===== config.mk =====
export PLATFORM = asap7
export DESIGN_NAME = seg8_capture
export DESIGN_NICKNAME = d
export VERILOG_FILES = /design/src/rtl/seg8_pkg.sv /design/src/rtl/seg7_hex_dec.sv /design/src/rtl/seg8_capture.sv
export SDC_FILE = /design/constraint.sdc
export NUM_CORES = 1
export LEC_CHECK = 0
export BUFFER_PORTS_ARGS = -buffer_cell BUFx2_ASAP7_75t_R
export CORE_ASPECT_RATIO = 1.25
export CORE_UTILIZATION = 61
export CORNER = WC
export CTS_CLUSTER_SIZE = 25
export DETAILED_ROUTE_END_ITERATION = 16
export GPL_TIMING_DRIVEN = 0
export HOLD_SLACK_MARGIN = 8.0
export PLACE_DENSITY = 0.89
export REMOVE_ABC_BUFFERS = 1
export SLEW_MARGIN = 10
export SYNTH_ARGS = -nofsm -noshare
export SYNTH_HDL_FRONTEND = slang
export SYNTH_HIERARCHICAL = 1
export SYNTH_MINIMUM_KEEP_SIZE = 0
export SYNTH_SLANG_ARGS = --single-unit
export TNS_END_PERCENT = 30

===== constraint.sdc =====
# times in ps, capacitances in fF
create_clock -name CLK -period 834 [get_ports CLK]
set_input_delay 250.2 -clock CLK [delete_from_list [all_inputs] [get_ports CLK]]
set_output_delay 250.2 -clock CLK [all_outputs]
set_load 1 [all_outputs]

===== src/rtl/seg8_pkg.sv =====
// Shared definitions for the 8-digit 7-segment scan reader: glyph codes,
// capture FSM states and the active-low digit-select decoder.
package seg8_pkg;

    localparam logic [7:0] SEG_BLANK = 8'hFF;

    // Active-high gfedcba glyphs, after inverting the bus
    localparam logic [6:0] GLYPH_0 = 7'h3F;
    localparam logic [6:0] GLYPH_1 = 7'h06;
    localparam logic [6:0] GLYPH_2 = 7'h5B;
    localparam logic [6:0] GLYPH_3 = 7'h4F;
    localparam logic [6:0] GLYPH_4 = 7'h66;
    localparam logic [6:0] GLYPH_5 = 7'h6D;
    localparam logic [6:0] GLYPH_6 = 7'h7D;
    localparam logic [6:0] GLYPH_7 = 7'h07;
    localparam logic [6:0] GLYPH_8 = 7'h7F;
    localparam logic [6:0] GLYPH_9 = 7'h6F;
    localparam logic [6:0] GLYPH_A = 7'h77;
    localparam logic [6:0] GLYPH_B = 7'h7C;
    localparam logic [6:0] GLYPH_C = 7'h39;
    localparam logic [6:0] GLYPH_D = 7'h5E;
    localparam logic [6:0] GLYPH_E = 7'h79;
    localparam logic [6:0] GLYPH_F = 7'h71;

    typedef enum logic [1:0] {
        ST_SCAN   = 2'd0,
        ST_SETTLE = 2'd1,
        ST_HOLD   = 2'd2
    } state_t;

    typedef struct packed {
        logic       legal;
        logic [2:0] idx;
    } sel_t;

    // Legal only when exactly one select line is pulled low.
    function automatic sel_t onehot_low(input logic [7:0] drains);
        sel_t       r;
        logic [3:0] zeros;
        r     = '0;
        zeros = 4'd0;
        for (int i = 0; i < 8; i++) begin
            if (!drains[i]) begin
                zeros = zeros + 4'd1;
                r.idx = 3'(i);
            end
        end
        r.legal = (zeros == 4'd1);
        return r;
    endfunction

endpackage


===== src/rtl/seg7_hex_dec.sv =====
// Combinational 7-segment glyph to hex nibble decoder; ok is low for any
// pattern that is not one of the sixteen hex glyphs.
module seg7_hex_dec
    import seg8_pkg::*;
(
    input  logic [6:0] glyph,
    output logic       ok,
    output logic [3:0] nibble
);

    always_comb begin
        ok     = 1'b1;
        nibble = 4'h0;
        case (glyph)
            GLYPH_0: nibble = 4'h0;
            GLYPH_1: nibble = 4'h1;
            GLYPH_2: nibble = 4'h2;
            GLYPH_3: nibble = 4'h3;
            GLYPH_4: nibble = 4'h4;
            GLYPH_5: nibble = 4'h5;
            GLYPH_6: nibble = 4'h6;
            GLYPH_7: nibble = 4'h7;
            GLYPH_8: nibble = 4'h8;
            GLYPH_9: nibble = 4'h9;
            GLYPH_A: nibble = 4'hA;
            GLYPH_B: nibble = 4'hB;
            GLYPH_C: nibble = 4'hC;
            GLYPH_D: nibble = 4'hD;
            GLYPH_E: nibble = 4'hE;
            GLYPH_F: nibble = 4'hF;
            default: ok = 1'b0;
        endcase
    end

endmodule


===== src/rtl/seg8_capture.sv =====
// Watches a multiplexed 8-digit 7-segment scan, debounces each digit slot and
// republishes the displayed 32-bit word once every digit has been captured.
module seg8_capture
    import seg8_pkg::*;
#(
    parameter int SETTLE = 16
) (
    input  logic        CLK,
    input  logic        RST,
    input  logic [7:0]  drains,
    input  logic [7:0]  leds,
    output logic [31:0] data,
    output logic        valid,
    output logic        changed,
    output logic        err
);

    localparam logic [7:0] SET8 = 8'(SETTLE);

    logic [7:0]  drains_q;
    logic [7:0]  leds_q;
    state_t      state;
    state_t      state_nxt;
    logic [15:0] ref_pat;
    logic [15:0] ref_nxt;
    logic [7:0]  cnt;
    logic [7:0]  cnt_nxt;
    logic [31:0] shadow;
    logic [31:0] shadow_nxt;
    logic [7:0]  mask;
    logic [7:0]  mask_nxt;

    logic [15:0] pat;
    sel_t        sel;
    logic [6:0]  glyph;
    logic        glyph_ok;
    logic [3:0]  nibble;
    logic        decode;
    logic        restart;
    logic        publish;

    assign pat     = {drains_q, leds_q};
    assign sel     = onehot_low(drains_q);
    assign glyph   = ~leds_q[6:0];
    assign publish = (mask == 8'hFF);

    seg7_hex_dec u_dec (
        .glyph  (glyph),
        .ok     (glyph_ok),
        .nibble (nibble)
    );

    // restart means "evaluate as a fresh pattern", shared by SCAN, a change
    // during SETTLE and any change while holding a decoded pattern.
    always_comb begin
        state_nxt = state;
        ref_nxt   = ref_pat;
        cnt_nxt   = cnt;
        decode    = 1'b0;
        restart   = 1'b0;
        case (state)
            ST_SCAN: restart = 1'b1;
            ST_SETTLE: begin
                if (pat == ref_pat) begin
                    if (cnt != SET8) begin
                        cnt_nxt = cnt + 8'd1;
                    end
                    if (cnt + 8'd1 == SET8) begin
                        decode    = 1'b1;
                        state_nxt = ST_HOLD;
                    end
                end else begin
                    restart = 1'b1;
                end
            end
            ST_HOLD: begin
                if (pat != ref_pat) begin
                    restart = 1'b1;
                end
            end
            default: state_nxt = ST_SCAN;
        endcase

        if (restart) begin
            if (sel.legal) begin
                ref_nxt = pat;
                cnt_nxt = 8'd1;
                if (SET8 == 8'd1) begin
                    decode    = 1'b1;
                    state_nxt = ST_HOLD;
                end else begin
                    state_nxt = ST_SETTLE;
                end
            end else begin
                state_nxt = ST_SCAN;
            end
        end
    end

    // Publishing clears the mask first so a decode on the same edge starts
    // the next frame instead of being lost.
    always_comb begin
        mask_nxt   = publish ? 8'h00 : mask;
        shadow_nxt = shadow;
        if (decode && glyph_ok) begin
            mask_nxt[sel.idx]                    = 1'b1;
            shadow_nxt[{sel.idx, 2'b00} +: 4] = nibble;
        end
    end

    always_ff @(posedge CLK) begin
        if (RST) begin
            drains_q <= SEG_BLANK;
            leds_q   <= SEG_BLANK;
            state    <= ST_SCAN;
            ref_pat  <= {SEG_BLANK, SEG_BLANK};
            cnt      <= 8'd0;
            shadow   <= 32'd0;
            mask     <= 8'd0;
            data     <= 32'd0;
            valid    <= 1'b0;
            changed  <= 1'b0;
            err      <= 1'b0;
        end else begin
            drains_q <= drains;
            leds_q   <= leds;
            state    <= state_nxt;
            ref_pat  <= ref_nxt;
            cnt      <= cnt_nxt;
            shadow   <= shadow_nxt;
            mask     <= mask_nxt;
            valid    <= publish;
            changed  <= publish && (shadow != data);
            err      <= decode && !glyph_ok;
            if (publish) begin
                data <= shadow;
            end
        end
    end

endmodule


===== asap7_excerpts/config.mk =====
# From asap7/config.mk (excerpt)
# The design's config.mk overrides what is set with ?=.
export DONT_USE_CELLS          = *x1p*_ASAP7* *xp*_ASAP7*
export DONT_USE_CELLS          += SDF* ICG*
export IO_PLACER_H             ?= M4
export IO_PLACER_V             ?= M5
export PLACE_DENSITY ?= 0.60
export MIN_ROUTING_LAYER       ?= M2
export MIN_CLK_ROUTING_LAYER   ?= M4
export MAX_ROUTING_LAYER       ?= M7

===== asap7_excerpts/tech.lef =====
# From asap7/lef/asap7_tech_1x_201209.lef (excerpt)
LAYER M2
  TYPE ROUTING ;
  DIRECTION HORIZONTAL ;
  WIDTH 0.018 ;
  PITCH 0.045 0.036 ;
END M2
LAYER M3
  TYPE ROUTING ;
  DIRECTION VERTICAL ;
  PITCH 0.036 ;
  WIDTH 0.018 ;
END M3
LAYER M4
  TYPE ROUTING ;
  DIRECTION HORIZONTAL ;
  PITCH 0.048 ;
  WIDTH 0.024 ;
END M4
LAYER M5
  TYPE ROUTING ;
  DIRECTION VERTICAL ;
  PITCH 0.048 ;
  WIDTH 0.024 ;
END M5
LAYER M6
  TYPE ROUTING ;
  DIRECTION HORIZONTAL ;
  PITCH 0.064 ;
  WIDTH 0.032 ;
END M6
LAYER M7
  TYPE ROUTING ;
  DIRECTION VERTICAL ;
  PITCH 0.064 ;
  WIDTH 0.032 ;
  TYPE ROUTING ;
  DIRECTION VERTICAL ;
END M7
# From asap7/lef/asap7sc7p5t_28_R_1x_220121a.lef (excerpt)
SITE asap7sc7p5t
  CLASS CORE ;
  SIZE 0.054 BY 0.270 ;
END asap7sc7p5t

===== asap7_excerpts/setRC.tcl =====
# From asap7/setRC.tcl (excerpt)
# kohm/um and fF/um, for estimates until the routed wires are extracted.
set_layer_rc -layer M2 -resistance 4.62311E-02 -capacitance 1.84542E-01
set_layer_rc -layer M3 -resistance 3.63251E-02 -capacitance 1.53955E-01
set_layer_rc -layer M4 -resistance 2.03083E-02 -capacitance 1.89434E-01
set_layer_rc -layer M5 -resistance 1.93005E-02 -capacitance 1.71593E-01
set_layer_rc -layer M6 -resistance 1.18619E-02 -capacitance 1.76146E-01
set_layer_rc -layer M7 -resistance 1.25311E-02 -capacitance 1.47030E-01
set_wire_rc -signal -resistance 3.23151E-02 -capacitance 1.73323E-01
set_wire_rc -clock -resistance 5.13971E-02 -capacitance 1.44549E-01

===== asap7_excerpts/cells.lib =====
/* Parts of the Liberty data used for synthesis and timing (excerpt, values as in the source). It
   holds, for a selection of cell families, the type with the most instances after synthesis of run
   1. It also covers part of the worst setup path after layout of run 1. Some of that path's arcs
   have their delay table, with only the index points near the path's slews and loads. Of an arc's
   conditions, only those that set its delay on the path are kept. The other tables are samples, cut
   to their first index points. Units and nominal conditions, the same in each file, are given once.
   Other cells, attributes and tables are omitted. */
/* asap7/lib/NLDM/asap7sc7p5t_AO_RVT_SS_nldm_211120.lib.gz */
library (asap7sc7p5t_AO_RVT_SS_nldm_211120) {
  delay_model : table_lookup;
  capacitive_load_unit (1,ff);
  leakage_power_unit : "1pW";
  time_unit : "1ps";
  voltage_unit : "1V";
  nom_temperature : 100;
  nom_voltage : 0.63;
  operating_conditions (PVT_0P63V_100C) {
    process : 1;
    temperature : 100;
    voltage : 0.63;
  }
  lu_table_template (delay_template_7x7_x1) {
    variable_1 : input_net_transition;
    variable_2 : total_output_net_capacitance;
  }
  cell (AO32x1_ASAP7_75t_R) {
    area : 0.11664;
    pin (Y) {
      direction : output;
      function : "(A1 * A2 * A3) + (B1 * B2)";
      timing () {
        related_pin : "B1";
        timing_sense : positive_unate;
        timing_type : combinational;
        when : "(A1 * A2 * !A3 * B2)";
        cell_rise (delay_template_7x7_x1) {
          index_1 ("40, 80");
          index_2 ("0.72, 1.44");
          values ( \
            "44.1145, 50.2219", \
            "54.5357, 60.8926" \
          );
        }
      }
    }
    pin (A1) {
      direction : input;
      capacitance : 0.466978;
      rise_capacitance : 0.464106;
      fall_capacitance : 0.466978;
    }
    pin (A2) {
      direction : input;
      capacitance : 0.382854;
      rise_capacitance : 0.382854;
      fall_capacitance : 0.380172;
    }
    pin (A3) {
      direction : input;
      capacitance : 0.431154;
      rise_capacitance : 0.431154;
      fall_capacitance : 0.427334;
    }
    pin (B1) {
      direction : input;
      capacitance : 0.415392;
      rise_capacitance : 0.415392;
      fall_capacitance : 0.415157;
    }
    pin (B2) {
      direction : input;
      capacitance : 0.373094;
      rise_capacitance : 0.373094;
      fall_capacitance : 0.368904;
    }
  }
}
/* asap7/lib/NLDM/asap7sc7p5t_INVBUF_RVT_SS_nldm_220122.lib.gz */
library (asap7sc7p5t_INVBUF_RVT_SS_nldm_211120) {
  lu_table_template (delay_template_7x7_x1) {
    variable_1 : input_net_transition;
    variable_2 : total_output_net_capacitance;
  }
  cell (BUFx2_ASAP7_75t_R) {
    area : 0.0729;
    leakage_power () {
      value : 1885.9;
    }
    pin (Y) {
      direction : output;
      function : "A";
    }
    pin (A) {
      direction : input;
      capacitance : 0.5065;
      rise_capacitance : 0.5065;
      fall_capacitance : 0.506375;
    }
  }
  cell (INVx1_ASAP7_75t_R) {
    area : 0.04374;
    leakage_power () {
      value : 707.158;
    }
    pin (Y) {
      direction : output;
      function : "!A";
      timing () {
        related_pin : "A";
        timing_sense : negative_unate;
        timing_type : combinational;
        cell_fall (delay_template_7x7_x1) {
          index_1 ("20, 40");
          index_2 ("0.72, 1.44");
          values ( \
            "13.3213, 17.2632", \
            "17.9629, 23.5335" \
          );
        }
      }
    }
    pin (A) {
      direction : input;
      capacitance : 0.578766;
      rise_capacitance : 0.578766;
      fall_capacitance : 0.578112;
    }
  }
  cell (INVx2_ASAP7_75t_R) {
    area : 0.05832;
    pin (Y) {
      direction : output;
      function : "!A";
      timing () {
        related_pin : "A";
        timing_sense : negative_unate;
        timing_type : combinational;
        cell_fall (delay_template_7x7_x1) {
          index_1 ("160, 320");
          index_2 ("1.44, 2.88");
          values ( \
            "31.041, 42.288", \
            "41.5641, 57.5085" \
          );
        }
      }
    }
    pin (A) {
      direction : input;
      capacitance : 1.10936;
      rise_capacitance : 1.10936;
      fall_capacitance : 1.10765;
    }
  }
}
/* asap7/lib/NLDM/asap7sc7p5t_OA_RVT_SS_nldm_211120.lib.gz */
library (asap7sc7p5t_OA_RVT_SS_nldm_211120) {
  lu_table_template (delay_template_7x7_x1) {
    variable_1 : input_net_transition;
    variable_2 : total_output_net_capacitance;
  }
  cell (OA211x2_ASAP7_75t_R) {
    area : 0.11664;
    leakage_power () {
      value : 2244.72;
    }
    pin (Y) {
      direction : output;
      function : "(A1 * B * C) + (A2 * B * C)";
    }
    pin (A1) {
      direction : input;
      capacitance : 0.452518;
      rise_capacitance : 0.450054;
      fall_capacitance : 0.452518;
    }
    pin (A2) {
      direction : input;
      capacitance : 0.481403;
      rise_capacitance : 0.481403;
      fall_capacitance : 0.480953;
    }
    pin (B) {
      direction : input;
      capacitance : 0.364942;
      rise_capacitance : 0.364942;
      fall_capacitance : 0.359935;
    }
    pin (C) {
      direction : input;
      capacitance : 0.375156;
      rise_capacitance : 0.375156;
      fall_capacitance : 0.368269;
    }
  }
  cell (OAI22x1_ASAP7_75t_R) {
    area : 0.1458;
    pin (Y) {
      direction : output;
      function : "(!A1 * !A2) + (!B1 * !B2)";
      timing () {
        related_pin : "B1";
        timing_sense : negative_unate;
        timing_type : combinational;
        when : "(A1 * A2 * !B2)";
        cell_rise (delay_template_7x7_x1) {
          index_1 ("10, 20, 40");
          index_2 ("0.72, 1.44");
          values ( \
            "18.8834, 23.5137", \
            "21.4183, 26.0464", \
            "25.8588, 31.0012" \
          );
        }
      }
    }
    pin (A1) {
      direction : input;
      capacitance : 0.986373;
      rise_capacitance : 0.978498;
      fall_capacitance : 0.986373;
    }
    pin (A2) {
      direction : input;
      capacitance : 1.12479;
      rise_capacitance : 1.12479;
      fall_capacitance : 1.12278;
    }
    pin (B1) {
      direction : input;
      capacitance : 0.900174;
      rise_capacitance : 0.900174;
      fall_capacitance : 0.897666;
    }
    pin (B2) {
      direction : input;
      capacitance : 1.03847;
      rise_capacitance : 1.03847;
      fall_capacitance : 1.02743;
    }
  }
}
/* asap7/lib/NLDM/asap7sc7p5t_SEQ_RVT_SS_nldm_220123.lib */
library (asap7sc7p5t_SEQ_RVT_SS_nldm_220123) {
  lu_table_template (delay_template_7x7) {
    variable_1 : input_net_transition;
    variable_2 : total_output_net_capacitance;
  }
  power_lut_template (passive_power_template_7x1) {
    variable_1 : input_transition_time;
  }
  cell (DFFHQNx1_ASAP7_75t_R) {
    area : 0.2916;
    leakage_power () {
      value : 3148.24;
    }
    pin (QN) {
      direction : output;
      function : "IQN";
      timing () {
        related_pin : "CLK";
        timing_sense : non_unate;
        timing_type : rising_edge;
        cell_rise (delay_template_7x7) {
          index_1 ("10, 20");
          index_2 ("2.88, 5.76, 11.52, 23.04");
          values ( \
            "90.8545, 111.962, 149.964, 223.905", \
            "94.5251, 115.641, 153.635, 227.579" \
          );
        }
      }
    }
    pin (CLK) {
      direction : input;
      capacitance : 0.446638;
      rise_capacitance : 0.446567;
      fall_capacitance : 0.446638;
      internal_power () {
        when : "(!D * !QN)";
        fall_power (passive_power_template_7x1) {
          index_1 ("5, 10");
          values ( \
            "0.451302, 0.449199" \
          );
        }
      }
    }
    pin (D) {
      direction : input;
      capacitance : 0.524726;
      rise_capacitance : 0.524726;
      fall_capacitance : 0.518657;
    }
    ff (IQN,IQNN) {
      clocked_on : "CLK";
      next_state : "!D";
    }
  }
}
/* asap7/lib/NLDM/asap7sc7p5t_SIMPLE_RVT_SS_nldm_211120.lib.gz */
library (asap7sc7p5t_SIMPLE_RVT_SS_nldm_211120) {
  lu_table_template (delay_template_7x7_x1) {
    variable_1 : input_net_transition;
    variable_2 : total_output_net_capacitance;
  }
  cell (NAND2x1_ASAP7_75t_R) {
    area : 0.08748;
    leakage_power () {
      value : 1019.9;
    }
    pin (Y) {
      direction : output;
      function : "(!A) + (!B)";
    }
    pin (A) {
      direction : input;
      capacitance : 0.924899;
      rise_capacitance : 0.924899;
      fall_capacitance : 0.89242;
    }
    pin (B) {
      direction : input;
      capacitance : 0.924444;
      rise_capacitance : 0.924352;
      fall_capacitance : 0.924444;
    }
  }
  cell (OR3x1_ASAP7_75t_R) {
    area : 0.08748;
    pin (Y) {
      direction : output;
      function : "(A) + (B) + (C)";
      timing () {
        related_pin : "A";
        timing_sense : positive_unate;
        timing_type : combinational;
        cell_fall (delay_template_7x7_x1) {
          index_1 ("10, 20");
          index_2 ("0.72, 1.44, 2.88");
          values ( \
            "41.0128, 46.5391, 55.5728", \
            "43.2267, 48.7517, 57.772" \
          );
        }
      }
    }
    pin (A) {
      direction : input;
      capacitance : 0.549179;
      rise_capacitance : 0.549179;
      fall_capacitance : 0.548439;
    }
    pin (B) {
      direction : input;
      capacitance : 0.510903;
      rise_capacitance : 0.504309;
      fall_capacitance : 0.510903;
    }
    pin (C) {
      direction : input;
      capacitance : 0.511424;
      rise_capacitance : 0.50249;
      fall_capacitance : 0.511424;
    }
  }
  cell (OR5x1_ASAP7_75t_R) {
    area : 0.11664;
    pin (Y) {
      direction : output;
      function : "(A) + (B) + (C) + (D) + (E)";
      timing () {
        related_pin : "E";
        timing_sense : positive_unate;
        timing_type : combinational;
        cell_fall (delay_template_7x7_x1) {
          index_1 ("20, 40, 80, 160");
          index_2 ("0.72, 1.44, 2.88, 5.76, 11.52");
          values ( \
            "73.7134, 80.7947, 91.9709, 110.042, 140.961", \
            "76.7967, 83.8743, 95.0801, 113.129, 144.065", \
            "81.9727, 89.0235, 100.183, 118.266, 149.24", \
            "88.1221, 95.5176, 107.078, 125.597, 156.849" \
          );
        }
      }
    }
    pin (A) {
      direction : input;
      capacitance : 0.483058;
      rise_capacitance : 0.483058;
      fall_capacitance : 0.480976;
    }
    pin (B) {
      direction : input;
      capacitance : 0.434739;
      rise_capacitance : 0.428503;
      fall_capacitance : 0.434739;
    }
    pin (C) {
      direction : input;
      capacitance : 0.433194;
      rise_capacitance : 0.425076;
      fall_capacitance : 0.433194;
    }
    pin (D) {
      direction : input;
      capacitance : 0.434474;
      rise_capacitance : 0.424912;
      fall_capacitance : 0.434474;
    }
    pin (E) {
      direction : input;
      capacitance : 0.47167;
      rise_capacitance : 0.461119;
      fall_capacitance : 0.47167;
    }
  }
}

# Use of the excerpt's cells after synthesis of run 1
[synth_cells_by_type]
columns = ["lib_cell", "n", "area_um2"]
rows = [
  ["DFFHQNx1", 117, 34.117],
  ["BUFx2", 80, 5.832],
  ["INVx1", 66, 2.887],
  ["NAND2x1", 56, 4.899],
  ["OA211x2", 47, 5.482],
  ["OR3x1", 20, 1.750],
  ["OR5x1", 7, 0.816],
  ["OAI22x1", 2, 0.292],
  ["AO32x1", 1, 0.117],
  ["INVx2", 1, 0.058],
  ["other types (28)", 297, 34.103],
  ["total", 694, 90.352],
]

# Slew, load and delay along the final worst setup path of run 1
# With extracted wires. A load is pins plus wire; the timer also models wire resistance, so a delay can differ from the table's value at that load.
[layout_path_start]
path_kind = "register -> register"
launch_clock_arrival_ps = 122.2
[layout_path_arcs]
columns = ["lib_cell", "arc", "edges", "wire_delay_in_ps", "input_slew_ps", "load_cap_fF", "cell_delay_ps"]
rows = [
  ["DFFHQNx1", "CLK to QN", "rise to rise", 0.0, 19.8, 10.11, 143.7],
  ["INVx2", "A to Y", "rise to fall", 1.1, 163.2, 2.40, 38.8],
  ["OR5x2", "D to Y", "fall to fall", 0.1, 45.3, 2.12, 96.5],
  ["OAI22x1", "B1 to Y", "fall to rise", 0.2, 37.5, 1.15, 28.3],
  ["AO32x1", "B1 to Y", "rise to rise", 0.1, 40.6, 1.35, 49.6],
  ["OR5x2", "D to Y", "rise to rise", 0.2, 31.9, 3.03, 46.4],
  ["INVx1", "A to Y", "rise to fall", 0.6, 30.2, 0.57, 14.7],
  ["OR3x1", "A to Y", "fall to fall", 0.0, 13.9, 2.70, 55.1],
  ["OR5x1", "E to Y", "fall to fall", 0.4, 39.6, 7.40, 121.2],
  ["OR5x1", "E to Y", "fall to fall", 0.7, 98.8, 1.21, 88.2],
  ["AOI21x1", "A2 to Y", "fall to rise", 0.1, 33.4, 0.70, 21.3],
]
[layout_capture]
arrival_ps = 829.9
required_time_ps = 927.0
path_slack_ps = 97.2

==> impl_metrics.tcl, run 1 <==
set metrics [dict create \
    syn_inst 694 \
    synth_cell_types 38 \
    yosys.area_share.simple_pct 24.43 \
    crit_path_end_kind "register" \
    critPathArrivalTime_ps 830 \
    syn_avg_cell_area_um2 0.1302 \
    grt_pass1_vias 5553 \
    path_cells "INVx2 > OR5x2 > OAI22x1 > AO32x1 > OR5x2 > INVx1 > OR3x1 > OR5x1 > OR5x1 > AOI21x1" \
    power.density_mw_per_mm2 3095 \
    ys_dominant_reg_cell "DFFHQNx1" \
    worst_pin_slew_ps 269.3 \
    nets 700 \
    hp-start "mask[4]" \
    final-max-slew-violation-count 0 \
    synth-xor-area-share_pct 9.634 \
    grt_util_all_layers_pct 9.578 \
    postCtsHoldBufs 0 \
    drc_errors 0 \
    hp-class "register to register" \
    start_kind "register" \
    cts_max_level 4 \
    cts.sinks 117 \
    layout_common_cells "DFFHQNx1 (117), INVx1 (65), BUFx2 (57)" \
    holdPathEnd "mask[4]" \
    r2r_end "shadow[20]" \
    ir_drop_mv 1.880 \
    viasPerCell 7.329 \
    total_power_uw 297.0 \
    finalCritPeriodShare_pct 88.35 \
    cts_resized 0 \
    critPathMaxStageDelay_ps 144 \
    worst_clock_skew_ps 7.823 \
    avgRoutedWirePerCell_um 1.950 \
    ff_latch_area_um2 34.12 \
    initial_utilization_pct 61.66 \
    clk_latency_ps 123 \
    firstDrtPassIters 4 \
    ctsLongestPathBuffers 2 \
    cts_tree "done" \
    synth_compound_area_share_pct 16.25 \
    multiInputGateArea_um2 45.59 \
    rsz0062_at_grt "no" \
    r2r_cells 10 \
    hold_ws_ps 104.2 \
    antenna_cells 0 \
    die-area_um2 201.1 \
    ant_nets 0 \
    slew-limit-headroom_pct 15.84 \
    post-cts-setup-buffers 0 \
    drtIter0Drc 137 \
    hold_viol 0 \
    cp_num_buf_inv 2 \
    fin_cells 793 \
    vias 5812 \
    worstPathRequired_ps 927 \
    path_max_fanout 12 \
    grt_pass1_wl_um 2537 \
    r2r_slack_ps 97 \
    setup.worst_path.class "register to register" \
    crit_slowest_cell "DFFHQNx1" \
    layout_commonest_cell "DFFHQNx1" \
    coreArea_um2 146.5 \
    p_leak_nw 1367 \
    synth_warnings 33 \
    grt-ovfl-total 0 \
    numCtsBuffers 17 \
    synthToLayoutAreaGrowth_pct 6.181 \
    fill_cells 650 \
    num_rows 50 \
    drive_gt1_share_pct 42.42 \
    dp_cells 763 \
    synthAdderAreaFrac_pct 0.1452 \
    cts.reportedPaths.clkPinSlew_ps 20 \
    setup_viol 0 \
    cts_root_buffer "BUFx4" \
    post-route-min-period_ps 736.8 \
    synth_area_um2 90.35 \
    synth_comb_area_leader "simple AND/OR/NAND/NOR gates" \
    die_w_um 12.89 \
    max_freq_ghz 1.357 \
    reg2reg_from "leds_q[2]" \
    grt_max_degree 51 \
    ioPinCount 53 \
    wl_um 1546 \
    fin_util_pct 65.47 \
    ys_ff_latch 117 \
    status "complete, no violations" \
    maxCapViolCount 0 \
    port_buffers 52 \
    cp_top_family "simple AND/OR/NAND/NOR gates" \
    ys_async_sr_fraction_pct 0 \
    dpl.hpwl_um 1085 \
    min_path_cells 2 \
    die-height_um 15.61 \
    seq_area_frac_synth_pct 37.76 \
    routabilityCongestion 0.5579 \
]
## worst max-delay path by stage
stage,depth (start not counted),slack [ps],to,start
detailed placement,10,112,shadow[20],leds_q[2]
global route,10,83,shadow[20],leds_q[2]
floorplan,2,84,cnt[1],RST
CTS,10,103,shadow[20],leds_q[2]
finish,10,97,shadow[20],leds_q[2]
global placement,3,-160,cnt[3],RST
## stage by stage
step                TNS [ps]  setup slack (ps)  cell area (um2)
floorplan                  0             84.13            82.80
global placement      -10225            -159.9            89.51
detailed placement         0             111.6            91.18
CTS                        0             103.4            95.94
global route               0             83.28            95.94
finish                     0             97.18            95.94
## registers in the layout, indices dropped and copies added, names as in the netlist
name,cells
changed,1
cnt,8
data,32
drains_q,8
err,1
leds_q,8
mask,8
ref_pat,16
shadow,32
state,2
valid,1
## where the power goes
part           internal, mW  total, mW  switching (mW)  leakage, nW
Sequential            0.134      0.138         0.00389          319
Combinational        0.0105     0.0231          0.0116          956
Clock                0.0860      0.136          0.0499         92.4
## synthesized netlist by cell type (3+ instances only)
master	instances	area share [%]
XNOR2x1	3	0.58
OA21x2	41	4.6
BUFx2	80	6.5
AND5x1	3	0.39
AND4x2	7	0.90
BUFx6f	7	1.1
AO21x1	12	1.2
OR4x2	4	0.52
INVx1	66	3.2
XNOR2x2	17	3.0
XOR2x2	34	6.0
AND4x1	33	3.7
NAND2x1	56	5.4
AND3x1	13	1.3
OAI21x1	24	3.1
OA211x2	47	6.1
AND2x2	18	1.7
OR2x2	20	1.9
NOR2x1	27	2.6
OR4x1	10	1.1
OR5x2	5	0.73
OR3x1	20	1.9
AOI21x1	5	0.65
OR5x1	7	0.90
DFFHQNx1	117	38
## per-layer routing
| metal | vias up | share of wire (%) | wire [um] | track usage (%) |
|---|---|---|---|---|
| M3 | 342 | 54 | 828 | 20.42 |
| M4 | 56 | 9.2 | 143 | 2.905 |
| M2 | 3134 | 34 | 527 | 19.86 |
| M5 | 0 | 3.0 | 47 | 3.290 |
| M1 | 2280 | - | - | - |
| M6 | 0 | 0 | 0 | 0 |
| M7 | - | 0 | 0 | 0 |
## cell type report
cell class	instances	share of cell area (%)
multi-input cells	417	47.52
flip-flops and latches	117	35.56
inverters	68	3.267
well taps	100	3.040
clock buffers	28	4.802
clock inverters	2	0.1520
repair buffers	61	5.653
## logic make-up after synthesis
group	Yosys count
AOI/OAI and AO/OA	133
xor gates and xnor gates	54
buffers and inverters	160
and+or+nand+nor	229
adders and majority gates	1
DFF	117
## tightest hold or removal path, stage by stage (launching register included)
cell,delay [ps]
DFFHQNx1,77
OA21x2,36
NOR2x1,12
(Power assumes the default switching activity.)
==> run 2, diff against run 1 <==
Settings changed: PLACE_DENSITY 0.89 to 0.83.
==> impl_metrics.tcl, run 2 (synthesis gave the netlist of run 1 again) <==
set metrics [dict create \
    status "complete, no violations" \
    p_leak_nw 1394 \
    critPathArrivalTime_ps 836 \
    reg2reg_from "leds_q[2]" \
    tns_ps 0 \
    grt_pass1_vias 5484 \
    hold_ws_ps 103.4 \
    path_cells "INVx2 > OR5x2 > OAI22x1 > AO32x1 > OR5x2 > AND4x1 > AND3x1 > AND4x1 > AND4x1 > OA21x2" \
    start_kind "register" \
    crit_slowest_cell "DFFHQNx1" \
    drive_gt1_share_pct 42.51 \
    drc_errors 0 \
    power.density_mw_per_mm2 3344 \
    postCtsHoldBufs 0 \
    slew-limit-headroom_pct 17.68 \
    port_buffers 52 \
    setup_viol 0 \
    max_freq_ghz 1.361 \
    fin_area_um2 97.04 \
    post-cts-setup-buffers 0 \
    fill_cells 694 \
    dpl.hpwl_um 1053 \
    clk_latency_ps 124 \
    cts.sinks 117 \
    antenna_cells 0 \
    routabilityCongestion 0.5658 \
    critPathMaxStageDelay_ps 142 \
    grt_pass1_wl_um 2473 \
    grt_util_all_layers_pct 9.425 \
    worstPathRequired_ps 935 \
    firstDrtPassIters 3 \
    min_path_cells 2 \
    post-place-ws_ps 110.0 \
    cts.reportedPaths.clkPinSlew_ps 20 \
    r2r_cells 10 \
    grt-ovfl-total 0 \
    cp_num_buf_inv 1 \
    rsz0062_at_grt "no" \
    avgRoutedWirePerCell_um 1.913 \
    numCtsBuffers 17 \
    fin_util_pct 66.23 \
    crit_top_cell "AND4x1" \
    vias 5645 \
    placedInstanceArea_um2 91.18 \
    crit_path_start "leds_q[2]" \
    cp_top_family "simple AND/OR/NAND/NOR gates" \
    wl_um 1519 \
    synthToLayoutAreaGrowth_pct 7.407 \
    num_rows 50 \
    worst_pin_slew_ps 263.4 \
    coreArea_um2 146.5 \
    fin_cells 794 \
    hp-start "mask[5]" \
    die-height_um 15.61 \
    r2r_slack_ps 99 \
    worst_clock_skew_ps 8.235 \
    ctsLongestPathBuffers 2 \
    ant_nets 0 \
    viasPerCell 7.110 \
    cts_tree "done" \
    ioPinCount 53 \
    setup.worst_path.class "register to register" \
    r2r_end "shadow[12]" \
    finalCritPeriodShare_pct 88.12 \
    cts_max_level 4 \
    grt_max_degree 48 \
    drtIter0Drc 143 \
    initial_utilization_pct 61.66 \
    hp-class "register to register" \
    post-route-min-period_ps 734.9 \
    final-max-slew-violation-count 0 \
    top_regs "data: 32 flops, shadow: 32 flops, ref_pat: 16 flops" \
    crit_path_end_kind "register" \
    total_power_uw 324.6 \
    cts_resized 0 \
    die-area_um2 201.1 \
    ir_drop_mv 2.326 \
    fin_ws_ps 99.08 \
    cts_root_buffer "BUFx4" \
    maxCapViolCount 0 \
    path_max_fanout 12 \
    holdPathEnd "mask[5]" \
    dp_cells 763 \
    hold_viol 0 \
    nets 700 \
    layout_common_cells "DFFHQNx1 (117), INVx1 (65), NAND2x1 (56)" \
    layout_commonest_cell "DFFHQNx1" \
    die_w_um 12.89 \
]
## run 2: changes by cell type in the layout (fill, tap and decap cells not counted)
cell    before  now
BUFx10      18   21
BUFx2       57   54
BUFx24       0    2
BUFx4f       5    3
INVx3        2    3
## run 2: worst max path at each step
stage	to	cells after the start	slack, ps
2_1_floorplan	cnt[1]	2	84
3_3_place_gp	cnt[7]	3	-166
3_5_place_dp	shadow[12]	10	110
4_1_cts	shadow[20]	10	108
5_1_grt	shadow[12]	10	89
6_report	shadow[12]	10	99
## run 2: report_power, final
| group | switching, mW | internal [mW] | total, mW |
|---|---|---|---|
| logic | 0.0116 | 0.0105 | 0.0231 |
| clock network | 0.0527 | 0.111 | 0.164 |
| registers | 0.00393 | 0.134 | 0.138 |
| total | 0.0682 | 0.255 | 0.325 |
## run 2: final cells by class
cell class / instances / area [um2] / area share, %
multi-input cells: 417 / 45.59 / 46.98
flip-flops and latches: 117 / 34.12 / 35.16
clock buffers: 28 / 5.642 / 5.814
repair buffers: 61 / 5.424 / 5.589
inverters: 68 / 3.135 / 3.230
well taps: 100 / 2.916 / 3.005
clock inverters: 3 / 0.2187 / 0.2254
## run 2: worst register-to-register path, stage delays in order (launching register included)
cell and delay [ps]:
DFFHQNx1 142, INVx2 41, OR5x2 97, OAI22x1 29
AO32x1 49, OR5x2 48, AND4x1 55, AND3x1 49
AND4x1 105, AND4x1 67, OA21x2 33
## run 2: metal layers
layer / vias up / global-route usage (%) / wire length (um)
M1: 2282 / - / -
M2: 3067 / 19.19 / 556
M3: 256 / 20.18 / 815
M4: 40 / 3.682 / 111
M5: 0 / 2.685 / 35
M6: 0 / 0 / 0
M7: - / 0 / 0
==> run 3, diff against run 2 <==
Settings changed: BUFFER_PORTS_ARGS -buffer_cell BUFx2_ASAP7_75t_R to -buffer_cell BUFx4_ASAP7_75t_R.
==> impl_metrics.tcl, run 3 (synthesis gave the netlist of run 1 again) <==
set metrics [dict create \
    status "complete, no violations" \
    drc_errors 0 \
    post-cts-setup-buffers 0 \
    viasPerCell 7.177 \
    critPathArrivalTime_ps 842 \
    setup.worst_path.class "register to register" \
    post-route-min-period_ps 740.3 \
    crit_path_start "leds_q[2]" \
    die_w_um 12.89 \
    grt-ovfl-total 0 \
    cts_root_buffer "BUFx4" \
    r2r_end "shadow[12]" \
    wl_um 1490 \
    cts_max_level 4 \
    worst_clock_skew_ps 7.595 \
    top_regs "data: 32 flops, shadow: 32 flops, ref_pat: 16 flops" \
    nets 700 \
    worstSetupEndpoint "shadow[12]" \
    antenna_cells 0 \
    die-area_um2 201.1 \
    dp_cells 763 \
    p_leak_nw 1475 \
    ir_drop_mv 1.744 \
    die-height_um 15.61 \
    layout_commonest_cell "DFFHQNx1" \
    finalCritPeriodShare_pct 88.77 \
    routabilityCongestion 0.5653 \
    firstDrtPassIters 4 \
    power.density_mw_per_mm2 3306 \
    port_buffers 52 \
    cts.sinks 117 \
    numCtsBuffers 17 \
    worstPathRequired_ps 935 \
    vias 5706 \
    cts.reportedPaths.clkPinSlew_ps 21 \
    start_kind "register" \
    fin_cells 795 \
    coreArea_um2 146.5 \
    hp-class "register to register" \
    ant_nets 0 \
    r2r_cells 10 \
    grt_max_degree 45 \
    fill_cells 682 \
    tns_ps 0 \
    hold_ws_ps 102.9 \
    max_freq_ghz 1.351 \
    r2r_slack_ps 94 \
    path_max_fanout 12 \
    hold_viol 0 \
    ioPinCount 53 \
    grt_pass1_wl_um 2452 \
    initial_utilization_pct 61.66 \
    crit_path_end_kind "register" \
    reg2reg_from "leds_q[2]" \
    slew-limit-headroom_pct 23.32 \
    cts_tree "done" \
    drtIter0Drc 147 \
    ctsLongestPathBuffers 2 \
    grt_pass1_vias 5381 \
    dpl.hpwl_um 1062 \
    postCtsHoldBufs 0 \
    rsz0062_at_grt "no" \
    final-max-slew-violation-count 0 \
    grt_util_all_layers_pct 9.279 \
    maxCapViolCount 0 \
    avgRoutedWirePerCell_um 1.874 \
    layout_common_cells "DFFHQNx1 (117), INVx1 (65), NAND2x1 (56)" \
    clk_latency_ps 123 \
    total_power_uw 326.2 \
    worst_pin_slew_ps 245.4 \
    cts_resized 0 \
    synthToLayoutAreaGrowth_pct 9.182 \
    setup_viol 0 \
    drive_gt1_share_pct 42.59 \
    num_rows 50 \
]
==> run 3: critical path, cell delays in order (launching register included) <==
cell and delay [ps]:
DFFHQNx1 143, INVx2 39, OR5x2 96, OAI22x1 29
AO32x1 49, OR5x2 48, AND4x1 56, AND3x1 48
AND4x1 105, AND4x1 68, OA21x2 34
==> run 3: routing by layer <==
metal	track usage, %	wire (um)
M6	0	0
M5	2.523	32
M7	0	0
M2	19.03	533
M4	3.363	112
M3	20.04	812
==> run 3: cell type report <==
cell class                 instances  area [um2]  share of cell area, %
timing repair buffer              61       6.940                  7.035
multi-input combinational        417       45.59                  46.22
tap                              100       2.916                  2.956
clock buffer                      29       5.730                  5.808
sequential                       117       34.12                  34.58
clock inverter                     3      0.2187                 0.2217
inverter                          68       3.135                  3.178
==> run 3: per-stage QoR <==
stage,setup slack [ps],utilization [%],area [um2]
finish,93.67,67.32,98.65
global route,84.24,67.32,98.65
CTS,103.9,67.32,98.65
detailed placement,104.3,63.26,92.70
global placement,-135.9,62.12,91.02
floorplan,84.13,-,82.80
==> run 3: how the worst min path moves through the flow <==
stage	startpoint	end	slack (ps)	cells after the start
after detailed placement	mask[0]	mask[0]	100	2
after global placement	mask[4]	mask[4]	101	2
after CTS	mask[5]	mask[5]	102	2
after floorplan	mask[4]	mask[4]	98	2
final	mask[4]	mask[4]	103	2
after global routing	mask[4]	mask[4]	106	2
==> run 3: power by group <==
part	total [mW]	switching [mW]	leakage [nW]	internal, mW
clock	0.165	0.0527	120	0.112
sequential	0.138	0.00386	319	0.134
combinational	0.0235	0.0114	1030	0.0111
total	0.326	0.0680	1470	0.257
